==> config.mk <==
export PLATFORM = ihp-sg13g2
export DESIGN_NAME = ps2_key_decoder
export DESIGN_NICKNAME = d
export VERILOG_FILES = /design/src/rtl/ps2_key_decoder.sv
export SDC_FILE = /design/constraint.sdc
export NUM_CORES = 1
export LEC_CHECK = 0
export ABC_AREA = 1
export BUFFER_PORTS_ARGS = -buffer_cell sg13g2_buf_2
export CAP_MARGIN = 20
export CELL_PAD_IN_SITES_DETAIL_PLACEMENT = 1
export CELL_PAD_IN_SITES_GLOBAL_PLACEMENT = 2
export CORE_ASPECT_RATIO = 1.25
export CORE_MARGIN = 20
export CORE_UTILIZATION = 41
export CTS_BUF_LIST = sg13g2_buf_4 sg13g2_buf_8
export DETAILED_ROUTE_END_ITERATION = 16
export PLACE_DENSITY_LB_ADDON = 0.25
export SLEW_MARGIN = 40
export SYNTH_ARGS = -nofsm -noshare
export SYNTH_HDL_FRONTEND = slang
export SYNTH_SLANG_ARGS = --single-unit
==> constraint.sdc <==
create_clock -name clk -period 4 [get_ports clk]
set_input_delay 0.4 -clock clk [delete_from_list [all_inputs] [get_ports clk]]
set_output_delay 0.4 -clock clk [all_outputs]
set_load 0.02 [all_outputs]
==> src/rtl/ps2_key_decoder.sv <==
// ps2_key_decoder
//   PS/2 keyboard receiver. It oversamples the raw PS/2 clock and data pins,
//   deframes 11-bit packets, and checks parity, the stop bit and inter-edge
//   timeout. It folds the E0 (extended) and F0 (break) prefixes into complete
//   key events, and tracks a held level for each of NUM_KEYS watched keys.
//
//   Optional build macro: PS2_TYPEMATIC_FILTER_EN
//     When defined, a make event for a watched key that is already held
//     (a typematic repeat) produces no key_valid pulse.
//
// Ports
//   clk          system clock
//   rst          asynchronous active-high reset
//   ps2_clk      raw PS/2 clock pin (asynchronous)
//   ps2_data     raw PS/2 data pin (asynchronous)
//   key_valid    one-clk pulse: complete key event
//   key_code     scan code of the last event
//   key_ext      last event was E0-prefixed
//   key_break    last event was F0-prefixed (release)
//   frame_error  one-clk pulse: parity, stop or timeout error
//   key_held     level per watched key: currently pressed
//
// state  | meaning
// IDLE   | waiting for a start bit (data low on a falling edge)
// DATA   | shifting in 8 data bits, LSB first
// PARITY | capturing the odd-parity bit
// STOP   | capturing the stop bit, then byte is evaluated
module ps2_key_decoder #(
   parameter int                    CLK_DIV       = 250,
   parameter int                    TIMEOUT_TICKS = 4000,
   parameter int                    NUM_KEYS      = 4,
   parameter logic [NUM_KEYS*9-1:0] KEY_CODES     = {9'h172, 9'h175, 9'h16B, 9'h174}
) (
   input  logic                clk,
   input  logic                rst,
   input  logic                ps2_clk,
   input  logic                ps2_data,
   output logic                key_valid,
   output logic [7:0]          key_code,
   output logic                key_ext,
   output logic                key_break,
   output logic                frame_error,
   output logic [NUM_KEYS-1:0] key_held
);

   localparam int DIV_W = (CLK_DIV > 1) ? $clog2(CLK_DIV) : 1;
   localparam int TO_W  = $clog2(TIMEOUT_TICKS + 1);
   localparam logic [DIV_W-1:0] DIV_LAST = DIV_W'(CLK_DIV - 1);
   localparam logic [TO_W-1:0]  TO_LAST  = TO_W'(TIMEOUT_TICKS - 1);

   typedef enum logic [1:0] {IDLE, DATA, PARITY, STOP} state_t;

   logic [1:0]          clk_sync;
   logic [1:0]          data_sync;
   logic                ps2_clk_s;
   logic                ps2_data_s;
   logic [DIV_W-1:0]    div_cnt;
   logic                tick;
   logic                clk_prev;
   logic                fall;

   state_t              state;
   logic [2:0]          bit_cnt;
   logic [7:0]          shift;
   logic                par_bit;
   logic                stop_bit;
   logic [TO_W-1:0]     to_cnt;
   logic                byte_done;
   logic                abort;
   logic                ext_pending;
   logic                brk_pending;
   logic                byte_good;
   logic [NUM_KEYS-1:0] match;
   logic                suppress;

   always_ff @(posedge clk or posedge rst) begin
      if (rst) begin
         clk_sync  <= 2'b11;
         data_sync <= 2'b11;
      end else begin
         clk_sync  <= {clk_sync[0], ps2_clk};
         data_sync <= {data_sync[0], ps2_data};
      end
   end

   assign ps2_clk_s  = clk_sync[1];
   assign ps2_data_s = data_sync[1];

   always_ff @(posedge clk or posedge rst) begin
      if (rst)                    div_cnt <= '0;
      else if (div_cnt == DIV_LAST) div_cnt <= '0;
      else                        div_cnt <= div_cnt + 1'b1;
   end

   assign tick = (div_cnt == DIV_LAST);

   always_ff @(posedge clk or posedge rst) begin
      if (rst)       clk_prev <= 1'b1;
      else if (tick) clk_prev <= ps2_clk_s;
   end

   assign fall = tick & ~ps2_clk_s & clk_prev;

   // Odd parity over data+parity, and stop must be high.
   assign byte_good = (^{shift, par_bit}) & stop_bit;

   always_comb begin
      match = '0;
      for (int i = 0; i < NUM_KEYS; i++)
         match[i] = ({ext_pending, shift} == KEY_CODES[i*9 +: 9]);
   end

`ifdef PS2_TYPEMATIC_FILTER_EN
   assign suppress = ~brk_pending & (|(match & key_held));
`else
   assign suppress = 1'b0;
`endif

   always_ff @(posedge clk or posedge rst) begin
      if (rst) begin
         state       <= IDLE;
         bit_cnt     <= '0;
         shift       <= '0;
         par_bit     <= 1'b0;
         stop_bit    <= 1'b0;
         to_cnt      <= '0;
         byte_done   <= 1'b0;
         abort       <= 1'b0;
         ext_pending <= 1'b0;
         brk_pending <= 1'b0;
         key_valid   <= 1'b0;
         key_code    <= '0;
         key_ext     <= 1'b0;
         key_break   <= 1'b0;
         frame_error <= 1'b0;
         key_held    <= '0;
      end else begin
         byte_done   <= 1'b0;
         abort       <= 1'b0;
         key_valid   <= 1'b0;
         frame_error <= 1'b0;

         // Deframing; the shift register stays intact after STOP so the
         // byte can be evaluated on the following cycle.
         if (fall) begin
            to_cnt <= '0;
            case (state)
               IDLE: begin
                  if (!ps2_data_s) begin
                     state   <= DATA;
                     bit_cnt <= '0;
                  end
               end
               DATA: begin
                  shift   <= {ps2_data_s, shift[7:1]};
                  bit_cnt <= bit_cnt + 1'b1;
                  if (bit_cnt == 3'd7) state <= PARITY;
               end
               PARITY: begin
                  par_bit <= ps2_data_s;
                  state   <= STOP;
               end
               default: begin
                  stop_bit  <= ps2_data_s;
                  state     <= IDLE;
                  byte_done <= 1'b1;
               end
            endcase
         end else if (state == IDLE) begin
            to_cnt <= '0;
         end else if (tick) begin
            if (to_cnt == TO_LAST) begin
               state  <= IDLE;
               to_cnt <= '0;
               abort  <= 1'b1;
            end else begin
               to_cnt <= to_cnt + 1'b1;
            end
         end

         // Byte evaluation, one cycle after the stop bit or timeout tick.
         if (abort) begin
            frame_error <= 1'b1;
            ext_pending <= 1'b0;
            brk_pending <= 1'b0;
         end else if (byte_done) begin
            if (!byte_good) begin
               frame_error <= 1'b1;
               ext_pending <= 1'b0;
               brk_pending <= 1'b0;
            end else if (shift == 8'hE0) begin
               ext_pending <= 1'b1;
            end else if (shift == 8'hF0) begin
               brk_pending <= 1'b1;
            end else begin
               ext_pending <= 1'b0;
               brk_pending <= 1'b0;
               if (!suppress) begin
                  key_valid <= 1'b1;
                  key_code  <= shift;
                  key_ext   <= ext_pending;
                  key_break <= brk_pending;
               end
               for (int i = 0; i < NUM_KEYS; i++)
                  if (match[i]) key_held[i] <= ~brk_pending;
            end
         end
      end
   end

endmodule

# After elaboration in Yosys (flattened, before gate mapping)
# Index checks and enable logic that the tools add are counted.
[word_totals] ff_bits=60 word_cells=109
[classes] n_addsub=3 n_eq_ne=16 mux=38 bitwise_logic=9 reduce_logical=20
[op_table] cell="12-bit 2-to-1 mux" n=4
[op_table] cell="9-bit equality test, second input constant" n=4
[op_table] cell="8-bit equality test, second input constant" n=3
[op_table] cell="1-bit 2-to-1 mux" n=24
[op_table] cell="6-bit AND reduction" n=4
[op_table] cell="12-bit by 1-bit adder with 12-bit output, second input constant" n=1
[op_table] cell="12-bit equality test, second input constant" n=1
[op_table] cell="2-bit 2-to-1 mux" n=6
[op_table] cell="2-bit AND reduction" n=5
[op_table] cell="5-bit AND reduction" n=2
[op_table] cell="9-bit parity" n=1
[op_table] cell="8-bit by 1-bit adder with 8-bit output, second input constant" n=1
[op_table] cell="8-bit 2-to-1 mux" n=1
[op_table] cell="2-bit nonzero test" n=4
[op_table] cell="3-bit inequality test, second input constant" n=2
[op_table] cell="1-bit inverter" n=6
[op_table] cell="2-bit case mux with 3 select lines" n=1
[op_table] cell="3-bit case mux with 2 select lines" n=1
[op_table] cell="2-bit inequality test, second input constant" n=2
[op_table] cell="4-bit inequality test, second input constant" n=1
[op_table] cell="3-bit by 1-bit adder with 3-bit output, second input constant" n=1
[op_table] cell="1-bit AND" n=3
[op_table] cell="3-bit equality test, second input constant" n=1
[op_table] cell="3-bit 2-to-1 mux" n=1
[op_table] cell="6 further kinds" n=6

# Depth between registers and ports, before layout
# Gate-level depths: netlist of run 1.
[logic_depth] depth_word=6 mapped_depth=13 mapped_depth_nobuf=13

# Least setup slack after synthesis of run 1
# OpenSTA, ideal clock, no wires.
[synth_path] path_type="register to register" startpoint="reg div_cnt[3]" endpoint="reg shift[3]" setup_time_ps=127 arrival_time_ps=1059 setup_slack_ps=2814 path_stages_with_launch=8 n_path_buf=1 synth_period_minus_slack_ps=1186 cell_sequence="dfrbpq_1 nand2_2 nor4_2 nand3_1 inv_2 nand2_2 buf_4 o21ai_1"
[synth_between] elab_chain_len=4
[synth_rtl] item="from (decl)" line="57" text="logic [DIV_W-1:0] div_cnt;"
[synth_rtl] item="from (signal assigned)" line="92" text="else div_cnt <= div_cnt + 1'b1;"
[synth_rtl] item="8-bit equality test" line="95" text="assign tick = (div_cnt == DIV_LAST);"
[synth_rtl] item="1-bit AND (2 in a row)" line="102" text="assign fall = tick & ~ps2_clk_s & clk_prev;"
[synth_rtl] item="2-bit AND reduction (no source line)"
[synth_rtl] item="to (signal assigned)" line="155" text="shift <= {ps2_data_s, shift[7:1]};"
[synth_rtl] item="to (decl)" line="64" text="logic [7:0] shift;"
# No other way between the ends.
# A chain may end at the register's enable or synchronous reset.

# Worst setup path after layout of run 1
[layout_path] startpoint="reg shift[5]" endpoint="reg key_code[2]"
[layout_between] elab_chain_len=3 elab_cells_between_ends=7 cone_classes="eq/ne (2); bitwise (3); reduce/logical (2)"
[layout_rtl] item="9-bit parity, or another cell as far along" line="105" text="assign byte_good = (^{shift, par_bit}) & stop_bit;"
[layout_rtl] item="1-bit AND / 1-bit inverter (equally long branches)"
[layout_rtl] item="5-bit AND reduction (no source line) *"
[layout_rtl] item="to (signal assigned)" line="200" text="key_code <= shift;"
[layout_rtl] item="to (decl)" line="39" text="output logic [7:0] key_code,"
# Mark *: on every way between the ends. The rest lies on a longest branch, timed or not.

==> impl_metrics.csv, run 1 <==
group,metric,value,unit
worst_setup_path,start_kind,"flop",
synth,synth.avg_cell_area,15.9,sq um
pwr,cellInternalPower,1.11,mW
sta,worst_slew_margin_rel,85.6,%
pwr,vdd.ir_drop.worst,1.51,mV
worst_setup_path,critical_path_peak_fanout,8,
clock_tree,cts-root-to-sink-buffers,2,
detailed_routing,ant_nets,0,
clock_tree,insertion_delay_to_the_later_sink_of_the_worst_skew_pair,0.33,ns
floorplanning,initial_core_util,42.2,%
synth,netlist_instances,317,
clock_tree,cts_resized,0,
detailed_routing,via_count,2142,
synth,mapped_cell_area,5050,sq um
placement,gp_routability_congestion,0.465,
synth,post_synth_num_cell_types,26,
synth,synth_fp_nets,321,
placement,port_buffers,19,
cells_and_area,fraction_of_layout_instances_using_a_drive_strength_above_1,14.1,%
pwr,power.share.combinational,0.8,%
floorplanning,tap_cell_instance_count,0,
sta,tightest_slew,0.361,ns
floorplanning,boundaryPins,20,
clock_tree,cts_post_setup_buffers_inserted,0,
pwr,clockPowerShare,36.5,%
sta,fin_tns_setup,0,ns
global_route,groute.usage.overall,5.44,%
cells_and_area,nFillCells,828,
sta,period_share,41.8,%
sta,rsz0062_at_grt,"false",
cells_and_area,diodes,0,
worst_setup_path,worst_setup_path_end_kind,"flop",
detailed_routing,drt_first_pass_iters,4,
pwr,powerDensity,226,nW/um^2
detailed_routing,totalWireLength,7960,um
floorplanning,chipWidth,139,um
clock_tree,tritoncts,"built",
clock_tree,root_buffer,"sg13g2_buf_4",
sta,finalMaxSlewViolations,0,
run_status,violations_in_the_final_reports,"max-fanout violations",
floorplanning,std_cell_rows,32,
synth,ys.warnings.count,1,
cells_and_area,layout_commonest_cell,"sg13g2_dfrbpq_1",
pwr,leakagePower,380,nW
sta,layout_min_cycle_time,1.67,ns
placement,place_worst_setup_slack,2.35,ns
worst_setup_path,cp_data_required_time,4.19,ns
global_route,pin_count_of_the_biggest_net_entering_global_routing,17,
synth,synth_seq_cells,60,
job,drv_cap,0,
cells_and_area,design.final.nets,370,
floorplanning,fp.dieArea,22900,sq um
detailed_routing,drt-wirelength-per-cell,21.6,um
global_route,antenna_found_initial,0,
cells_and_area,final_cell_mix,"sg13g2_dfrbpq_1 (60), sg13g2_nand2_1 (56), sg13g2_inv_1 (48)",
synth,yosysSeqAreaShare,58.2,%
clock_tree,total_number_of_clock_tree_sinks,60,
detailed_routing,viasPerCell,5.82,
placement,hpwlAfterDp,6170,um
worst_setup_path,criticalPathCategory,"flop to flop",
sta,finClkSkew,0.00229,ns
min_path,hold_path.class,"input pin to flop",
global_route,first_global_vias,2355,
floorplanning,die_ht,164,um
cells_and_area,area.growth.synth_to_final,13.0,%
pwr,power.switching_fraction,13.7,%
global_route,grt_overflow,0,
global_route,wire_length_of_the_first_global_routing_pass,13800,um
worst_setup_path,timing.critical_path.arrival,1.87,ns
detailed_routing,drt_iter0_markers,55,
floorplanning,core,12000,sq um
sta,setup_viol,0,
clock_tree,clock_buffer_count_from_cts,17,
run_status,outcome,"complete, but fails checks",
clock_tree,cts_max_level,4,
sta,achievable-frequency,0.598,GHz
sta,finalWorstSetupSlack,2.33,ns
pwr,netSwitchingPower,176,uW
clock_tree,cts.clk_slew.worst_paths,0.03,ns
pwr,power.share.sequential,62.7,%
detailed_routing,drc_errors,0,
clock_tree,ctsHoldBuffers,0,
sta,pins_over_their_fanout_limit,1,
sta,hold_viol,0,
[cell usage after synthesis, drive strengths merged]
master	instances	area (sq um)
nand2b	4	36.3
o21ai	28	254
dfrbpq	60	2940
nor4	4	54.4
a22oi	2	21.7
inv	48	269
nor2b	6	54.4
xnor2	5	72.6
mux2	1	18.1
a21oi	8	72.6
nand4	4	43.5
and3	1	12.7
nand3	16	145
nand3b	1	12.7
nor3	26	258
nand2	62	472
nor2	36	269
buf	3	30.8
and2	2	18.1
[kinds of logic after synthesis]
kind of cell	Yosys count	synth area share, %
buf+inv	51	5.92
compound gates	38	6.89
simple gates	162	27.2
xor+xnor	5	1.44
flops	60	58.2
mux	1	0.359
[cell type report]
class | instances | area [sq um] | area share (%)
clock buffer | 17 | 392 | 6.86
sequential | 60 | 2940 | 51.5
clock inverter | 4 | 21.8 | 0.381
timing repair buffer | 33 | 274 | 4.80
inverter | 48 | 269 | 4.70
multi-input combinational | 206 | 1810 | 31.8
[state kept, by name, summed over array words and instances (netlist names), 2 cells and up]
signal / count
data_sync: 2
shift: 8
to_cnt: 12
key_held: 4
clk_sync: 2
bit_cnt: 3
div_cnt: 8
state: 2
key_code: 8
[power by group through the flow]
stage                     clock [mW]  combinational, mW  sequential (mW)
final                          0.471             0.0107            0.809
after global routing           0.508             0.0122            0.808
after CTS                      0.482             0.0111            0.808
after detailed placement           0             0.0111            0.816
after global placement             0             0.0108            0.816
after floorplan                    0            0.00627            0.817
[metrics by stage]
step           instance area, sq um  utilization (%)  power (mW)  cells  hold slack, ns
6_report                       5710             47.7        1.29    368           0.176
4_1_cts                        5710             47.7        1.30    368           0.166
2_1_floorplan                  5050                -       0.823    317           0.184
3_3_place_gp                   5300             44.3       0.827    347           0.185
5_1_grt                        5710             47.7        1.33    368           0.139
3_5_place_dp                   5300             44.3       0.827    347           0.189
[worst paths after layout]
kind,start,slack [ns],cells after the start,end
worst max-delay path,shift[5],2.33,14,key_code[2]
worst min register to register,clk_sync[0],0.20,0,clk_sync[1]
worst max register to register,shift[5],2.33,14,key_code[2]
worst min-delay path,ps2_data,0.18,2,data_sync[0]
max in group asynchronous,rst,2.80,6,div_cnt[1]
min in group asynchronous,rst,0.51,3,to_cnt[3]
[layer usage]
| layer | up-vias | wire length (um) | track usage [%] | share of wire (%) |
|---|---|---|---|---|
| Metal5 | - | 0 | 0 | 0 |
| Metal4 | 0 | 65 | 0 | 0.82 |
| Metal3 | 15 | 3240 | 7.65 | 41 |
| Metal2 | 949 | 4650 | 15.2 | 58 |
| Metal1 | 1178 | - | - | - |
[worst max-delay path, cell delays in order (launching register included)]
cell and delay [ns]:
sg13g2_dfrbpq_1 0.20, sg13g2_inv_1 0.09, sg13g2_nand2_1 0.09, sg13g2_nand2_1 0.05
sg13g2_nand2_1 0.07, sg13g2_nand2_1 0.05, sg13g2_nand2b_1 0.07, sg13g2_nand3_1 0.05
sg13g2_nand2_1 0.09, sg13g2_nor2_2 0.11, sg13g2_nand2_2 0.13, sg13g2_buf_1 0.14
sg13g2_buf_1 0.12, sg13g2_buf_1 0.15, sg13g2_o21ai_1 0.11
Power figures use the tool's default switching activity.
==> inputs of run 2 (changes only) <==
Settings changed: ABC_AREA 1 to 0.
Clock period 4 ns to 1.7 ns, I/O delays scaled along.
==> run 2 against run 1 <==
  * Cell count is 6.5% lower
  * The run still ends with max-fanout violations unresolved
  * Cell area up 5.8%
  * Clock skew rose by 0.0012 ns
  * Largest power group unchanged
==> impl_metrics.csv, run 2 <==
group,metric,value,unit
worst_setup_path,start_kind,"flop",
clock_tree,cts_max_level,4,
detailed_routing,dr_wl_metal4,94,um
placement,hpwlAfterDp,6580,um
synth,synth.avg_cell_area,18.6,sq um
clock_tree,total_number_of_clock_tree_sinks,60,
floorplanning,std_cell_rows,33,
floorplanning,chipWidth,142,um
global_route,first_global_vias,2385,
cells_and_area,design.final.nets,346,
cells_and_area,layout_commonest_cell,"sg13g2_dfrbpq_1",
sta,hold_viol,0,
sta,pins_over_their_fanout_limit,1,
pwr,power.share.combinational,1.2,%
detailed_routing,viasPerCell,6.49,
worst_setup_path,cp_data_required_time,1.89,ns
global_route,groute.usage.overall,5.52,%
synth,yosys_most_used_dff,"sg13g2_dfrbpq_1",
pwr,power.share.sequential,62.4,%
floorplanning,initial_core_util,42.1,%
cells_and_area,final_cell_mix,"sg13g2_dfrbpq_1 (60), sg13g2_o21ai_1 (28), sg13g2_buf_1 (23)",
sta,layout_min_cycle_time,1.44,ns
floorplanning,core,12700,sq um
clock_tree,clock_buffer_count_from_cts,17,
detailed_routing,ant_nets,0,
detailed_routing,routed.top_layer,"Metal4",
placement,port_buffers,19,
placement,post_dp_cell_area,5600,sq um
cells_and_area,area.growth.synth_to_final,13.1,%
detailed_routing,via_count,2234,
sta,tightest_slew,0.293,ns
synth,mapped_cell_area,5340,sq um
detailed_routing,metal3RoutedLength,3510,um
run_status,violations_in_the_final_reports,"max-fanout violations",
clock_tree,insertion_delay_to_the_later_sink_of_the_worst_skew_pair,0.33,ns
worst_setup_path,timing.critical_path.arrival,1.62,ns
synth,ys.warnings.count,1,
clock_tree,tritoncts,"built",
sta,finClkSkew,0.00351,ns
cells_and_area,nFillCells,845,
min_path,hold_path.class,"input pin to asynchronous set/reset pin",
clock_tree,root_buffer,"sg13g2_buf_4",
synth,synth_top_cell_by_area,"sg13g2_dfrbpq_1",
synth,post_synth_most_frequent_cells,"sg13g2_dfrbpq_1 (60), sg13g2_o21ai_1 (28), sg13g2_mux2_1 (22)",
sta,fin_tns_setup,0,ns
floorplanning,tap_cell_instance_count,0,
synth,yosysSeqAreaShare,55.0,%
placement,gp_routability_congestion,0.457,
detailed_routing,drc_errors,0,
run_status,outcome,"complete, but fails checks",
pwr,cellInternalPower,2.62,mW
synth,netlist_top_cells_area,"sg13g2_dfrbpq_1 (55%), sg13g2_mux2_1 (7.5%), sg13g2_o21ai_1 (4.8%)",
detailed_routing,drt_first_pass_iters,4,
clock_tree,cts.clk_slew.worst_paths,0.03,ns
synth,synth_fp_nets,291,
synth,yosysTopAreaCellShare,55.0,%
global_route,grt_overflow,0,
synth,most_used_standard_cell_by_instance_count_after_synthesis,"sg13g2_dfrbpq_1",
worst_setup_path,critical_path_peak_fanout,8,
sta,achievable-frequency,0.695,GHz
pwr,leakagePower,415,nW
global_route,antenna_found_initial,0,
pwr,clockPowerShare,36.4,%
placement,dp_cells,321,
detailed_routing,drt-wirelength-per-cell,25.9,um
global_route,pin_count_of_the_biggest_net_entering_global_routing,17,
synth,synth_seq_cells,60,
floorplanning,boundaryPins,20,
worst_setup_path,criticalPathCategory,"flop to flop",
cells_and_area,top_register,"to_cnt",
clock_tree,cts-root-to-sink-buffers,2,
cells_and_area,diodes,0,
sta,finalMaxSlewViolations,0,
pwr,p_total,3.05,mW
detailed_routing,totalWireLength,8890,um
sta,rsz0062_at_grt,"false",
synth,netlist_instances,287,
cells_and_area,post_layout_nonfiller_instances,344,
cells_and_area,final_cell_area,6040,sq um
pwr,power.switching_fraction,13.9,%
synth,post_synth_num_cell_types,30,
floorplanning,die_ht,168,um
global_route,wire_length_of_the_first_global_routing_pass,14800,um
detailed_routing,wl_metal2,5290,um
job,drv_cap,0,
sta,period_share,84.6,%
floorplanning,fp.dieArea,23800,sq um
pwr,vdd.ir_drop.worst,10.1,mV
pwr,netSwitchingPower,423,uW
worst_setup_path,worst_setup_path_end_kind,"flop",
detailed_routing,drt_iter0_markers,101,
sta,worst_slew_margin_rel,88.3,%
cells_and_area,largest_register_ffs,12,
pwr,powerDensity,504,nW/um^2
cells_and_area,fraction_of_layout_instances_using_a_drive_strength_above_1,13.1,%
sta,setup_viol,0,
==> run 2: cell type report <==
cell class | instances | area (sq um) | area share [%]
Clock buffer | 17 | 392 | 6.49
Clock inverter | 4 | 21.8 | 0.360
Inverter | 17 | 92.5 | 1.53
Multi-Input combinational cell | 198 | 2180 | 36.1
Sequential cell | 60 | 2940 | 48.6
Timing Repair Buffer | 48 | 414 | 6.85
==> run 2: cell families after synthesis <==
family	Yosys count	share of synthesized area [%]
compound gates	48	8.35
simple gates	111	20.3
xor+xnor	16	4.35
flops	60	55.0
mux	23	7.84
buf+inv	29	4.14
==> run 2: path summary, 6_finish.rpt <==
kind | start | to | slack, ns | cells past startpoint
min | rst | key_code[4] | 0.19 | 2
max | div_cnt[3] | to_cnt[2] | 0.26 | 6
max reg2reg | div_cnt[3] | to_cnt[2] | 0.26 | 6
min reg2reg | data_sync[0] | data_sync[1] | 0.19 | 0
min in group clk | data_sync[0] | data_sync[1] | 0.19 | 0
max in group asynchronous | rst | to_cnt[6] | 1.02 | 4
==> run 2: worst max-delay path, stage by stage (launching register included) <==
cell	delay, ns
sg13g2_dfrbpq_1	0.22
sg13g2_nand4_1	0.26
sg13g2_nor4_2	0.22
sg13g2_buf_1	0.23
sg13g2_and3_1	0.18
sg13g2_xnor2_1	0.08
sg13g2_nor3_1	0.10
==> run 2: routing by layer <==
layer	up-vias	global-route usage [%]
Metal1	1174	-
Metal2	1044	15.0
Metal3	16	7.87
Metal4	0	0
Metal5	-	0
==> run 2: repair_timing <==
action                    CTS  global route
resized for setup           0             0
hold endpoints to repair    2             0
setup buffers               0             0
hold buffers                2             0
==> run 2: per-stage QoR <==
| step | setup WS (ns) | util (%) | hold WS, ns |
|---|---|---|---|
| final | 0.261 | 47.6 | 0.190 |
| after detailed placement | 0.303 | 44.1 | 0.185 |
| after CTS | 0.250 | 47.6 | 0.186 |
| after floorplan | 0.270 | - | 0.184 |
| after global placement | 0.343 | 44.1 | 0.185 |
| after global routing | 0.116 | 47.6 | 0.194 |
==> run 2: power groups by stage <==
stage / logic, mW / clock network, mW / registers, mW
6_report: 0.0367 / 1.11 / 1.90
3_5_place_dp: 0.0350 / 0 / 1.92
5_1_grt: 0.0415 / 1.19 / 1.90
2_1_floorplan: 0.0196 / 0 / 1.92
4_1_cts: 0.0381 / 1.14 / 1.90
3_3_place_gp: 0.0350 / 0 / 1.92
==> inputs of run 3 (changes only) <==
Clock period 1.7 ns to 1.4 ns, I/O delays scaled along.
==> run 3 against run 2 <==
  * The flow still finishes with violations (max-fanout violations)
  * Non-clock buffer count grew 13
  * Clock power rose by 23%
  * Sequential cell count did not move
  * Worst setup slack worse by 0.18 ns
  * Highest routed layer unchanged
  * Via count grew 0.22%
  * Fmax grew 8.7%
==> impl_metrics.csv, run 3 (same netlist as run 2, synthesis figures left out) <==
group,metric,value,unit
run_status,outcome,"complete, but fails checks",
run_status,violations_in_the_final_reports,"max-fanout violations",
cells_and_area,fin_util,48.5,%
clock_tree,clock_buffer_count_from_cts,17,
worst_setup_path,series_of_cell_instances_along_the_critical_path,"xnor2_1 > xor2_1 > nor3_1 > mux2_2 > buf_2 > mux2_1",
sta,tightest_slew,0.362,ns
pwr,vdd.ir_drop.worst,5.47,mV
worst_setup_path,critical_path_peak_fanout,8,
detailed_routing,drt_iter0_markers,89,
placement,post_dp_cell_area,5690,sq um
worst_setup_path,crit_path_end,"key_code[1]",
cells_and_area,final_cell_area,6150,sq um
detailed_routing,totalWireLength,9180,um
cells_and_area,design.final.nets,359,
detailed_routing,drt_first_pass_iters,4,
job,drv_cap,0,
sta,layout_min_cycle_time,1.32,ns
floorplanning,initial_core_util,42.1,%
sta,finalMaxSlewViolations,0,
sta,finClkSkew,0.00405,ns
sta,pins_over_their_fanout_limit,1,
sta,hold_viol,0,
clock_tree,cts.clk_slew.worst_paths,0.03,ns
global_route,groute.usage.overall,5.74,%
cells_and_area,register_area,2940,sq um
clock_tree,insertion_delay_to_the_later_sink_of_the_worst_skew_pair,0.34,ns
worst_setup_path,timing.critical_path.from,"shift[2]",
placement,place_worst_setup_slack,0.0952,ns
cells_and_area,final_cell_mix,"sg13g2_dfrbpq_1 (60), sg13g2_buf_1 (31), sg13g2_o21ai_1 (28)",
sta,finalHoldWorstSlack,0.0628,ns
global_route,grt_overflow,0,
cells_and_area,diodes,0,
cells_and_area,fraction_of_layout_instances_using_a_drive_strength_above_1,14.3,%
pwr,powerDensity,604,nW/um^2
worst_setup_path,slowest_delay,0.22,ns
global_route,pin_count_of_the_biggest_net_entering_global_routing,17,
global_route,wire_length_of_the_first_global_routing_pass,14900,um
placement,hpwlAfterDp,6930,um
sta,finalWorstSetupSlack,0.0767,ns
min_path,hold_path.class,"input pin to asynchronous set/reset pin",
floorplanning,core,12700,sq um
detailed_routing,viasPerCell,6.27,
worst_setup_path,reg2reg_slack,0.08,ns
cells_and_area,largest_register_ffs,12,
global_route,first_global_vias,2369,
detailed_routing,ant_nets,0,
cells_and_area,nFillCells,833,
detailed_routing,drc_errors,0,
worst_setup_path,crit_buf_inv,1,
cells_and_area,layout_commonest_cell,"sg13g2_dfrbpq_1",
worst_setup_path,end_of_the_worst_register_to_register_path,"key_code[1]",
cells_and_area,top_register,"to_cnt",
clock_tree,cts_resized,0,
worst_setup_path,worst_path_max_delay_cell,"sg13g2_dfrbpq_1",
worst_setup_path,r2r_start,"shift[2]",
clock_tree,root_buffer,"sg13g2_buf_4",
floorplanning,die_ht,168,um
floorplanning,tap_cell_instance_count,0,
worst_setup_path,crit_path_depth,6,
sta,worst_slew_margin_rel,85.6,%
worst_setup_path,criticalPathCategory,"flop to flop",
worst_setup_path,r2r.worst_path.cells,6,
global_route,antenna_found_initial,0,
clock_tree,total_number_of_clock_tree_sinks,60,
worst_setup_path,start_kind,"flop",
worst_setup_path,worst_setup_path_end_kind,"flop",
detailed_routing,via_count,2239,
cells_and_area,area.growth.synth_to_final,15.1,%
pwr,leakagePower,410,nW
placement,port_buffers,19,
sta,fin_tns_setup,0,ns
sta,setup_viol,0,
cells_and_area,multi_input_gate_area_in_the_final_layout,2180,sq um
floorplanning,std_cell_rows,33,
floorplanning,chipWidth,142,um
detailed_routing,drt-wirelength-per-cell,25.7,um
clock_tree,cts-root-to-sink-buffers,2,
clock_tree,tritoncts,"built",
sta,period_share,94.5,%
worst_setup_path,timing.critical_path.arrival,1.54,ns
worst_setup_path,cp_data_required_time,1.62,ns
floorplanning,fp.dieArea,23800,sq um
worst_setup_path,worst_path_dominant_cell_family,"XOR/XNOR gates",
clock_tree,cts_max_level,4,
sta,achievable-frequency,0.756,GHz
placement,gp_routability_congestion,0.460,
floorplanning,boundaryPins,20,
run 3: where the power goes:
part / switching [mW] / total (mW) / internal, mW
Combinational: 0.0335 / 0.0478 / 0.0142
Sequential: 0.00216 / 2.31 / 2.31
Clock: 0.489 / 1.36 / 0.869
run 3: through the flow:
stage	instances	power (mW)
2_1_floorplan	287	2.36
5_1_grt	357	3.83
3_5_place_dp	332	2.38
6_report	357	3.72
3_3_place_gp	332	2.38
4_1_cts	355	3.74
run 3: timing repair:
item | in CTS | in global routing
hold buffers | 2 | 0
setup buffers | 0 | 2
endpoints found under the setup margin | 0 | 13
hold endpoints to repair | 2 | 0
run 3: area by class of cell:
type                       instances  share of cell area [%]
clock inverter                     4                   0.354
sequential                        60                    47.8
multi-input combinational        198                    35.5
inverter                          17                    1.53
clock buffer                      17                    6.37
timing repair buffer              61                    8.49
run 3: metal layers:
layer	vias up	global-route usage, %	wire length, um
Metal1	1205	-	-
Metal2	1009	15.8	5490
Metal3	25	8.02	3540
Metal4	0	0	146
Metal5	-	0	0
run 3: worst min path at each step:
stage	slack [ns]	to	start
2_1_floorplan	0.18	clk_sync[1]	clk_sync[0]
6_report	0.06	key_code[2]	rst
3_3_place_gp	0.19	data_sync[1]	data_sync[0]
3_5_place_dp	0.19	data_sync[1]	data_sync[0]
4_1_cts	0.05	key_code[2]	rst
5_1_grt	0.04	key_code[4]	rst
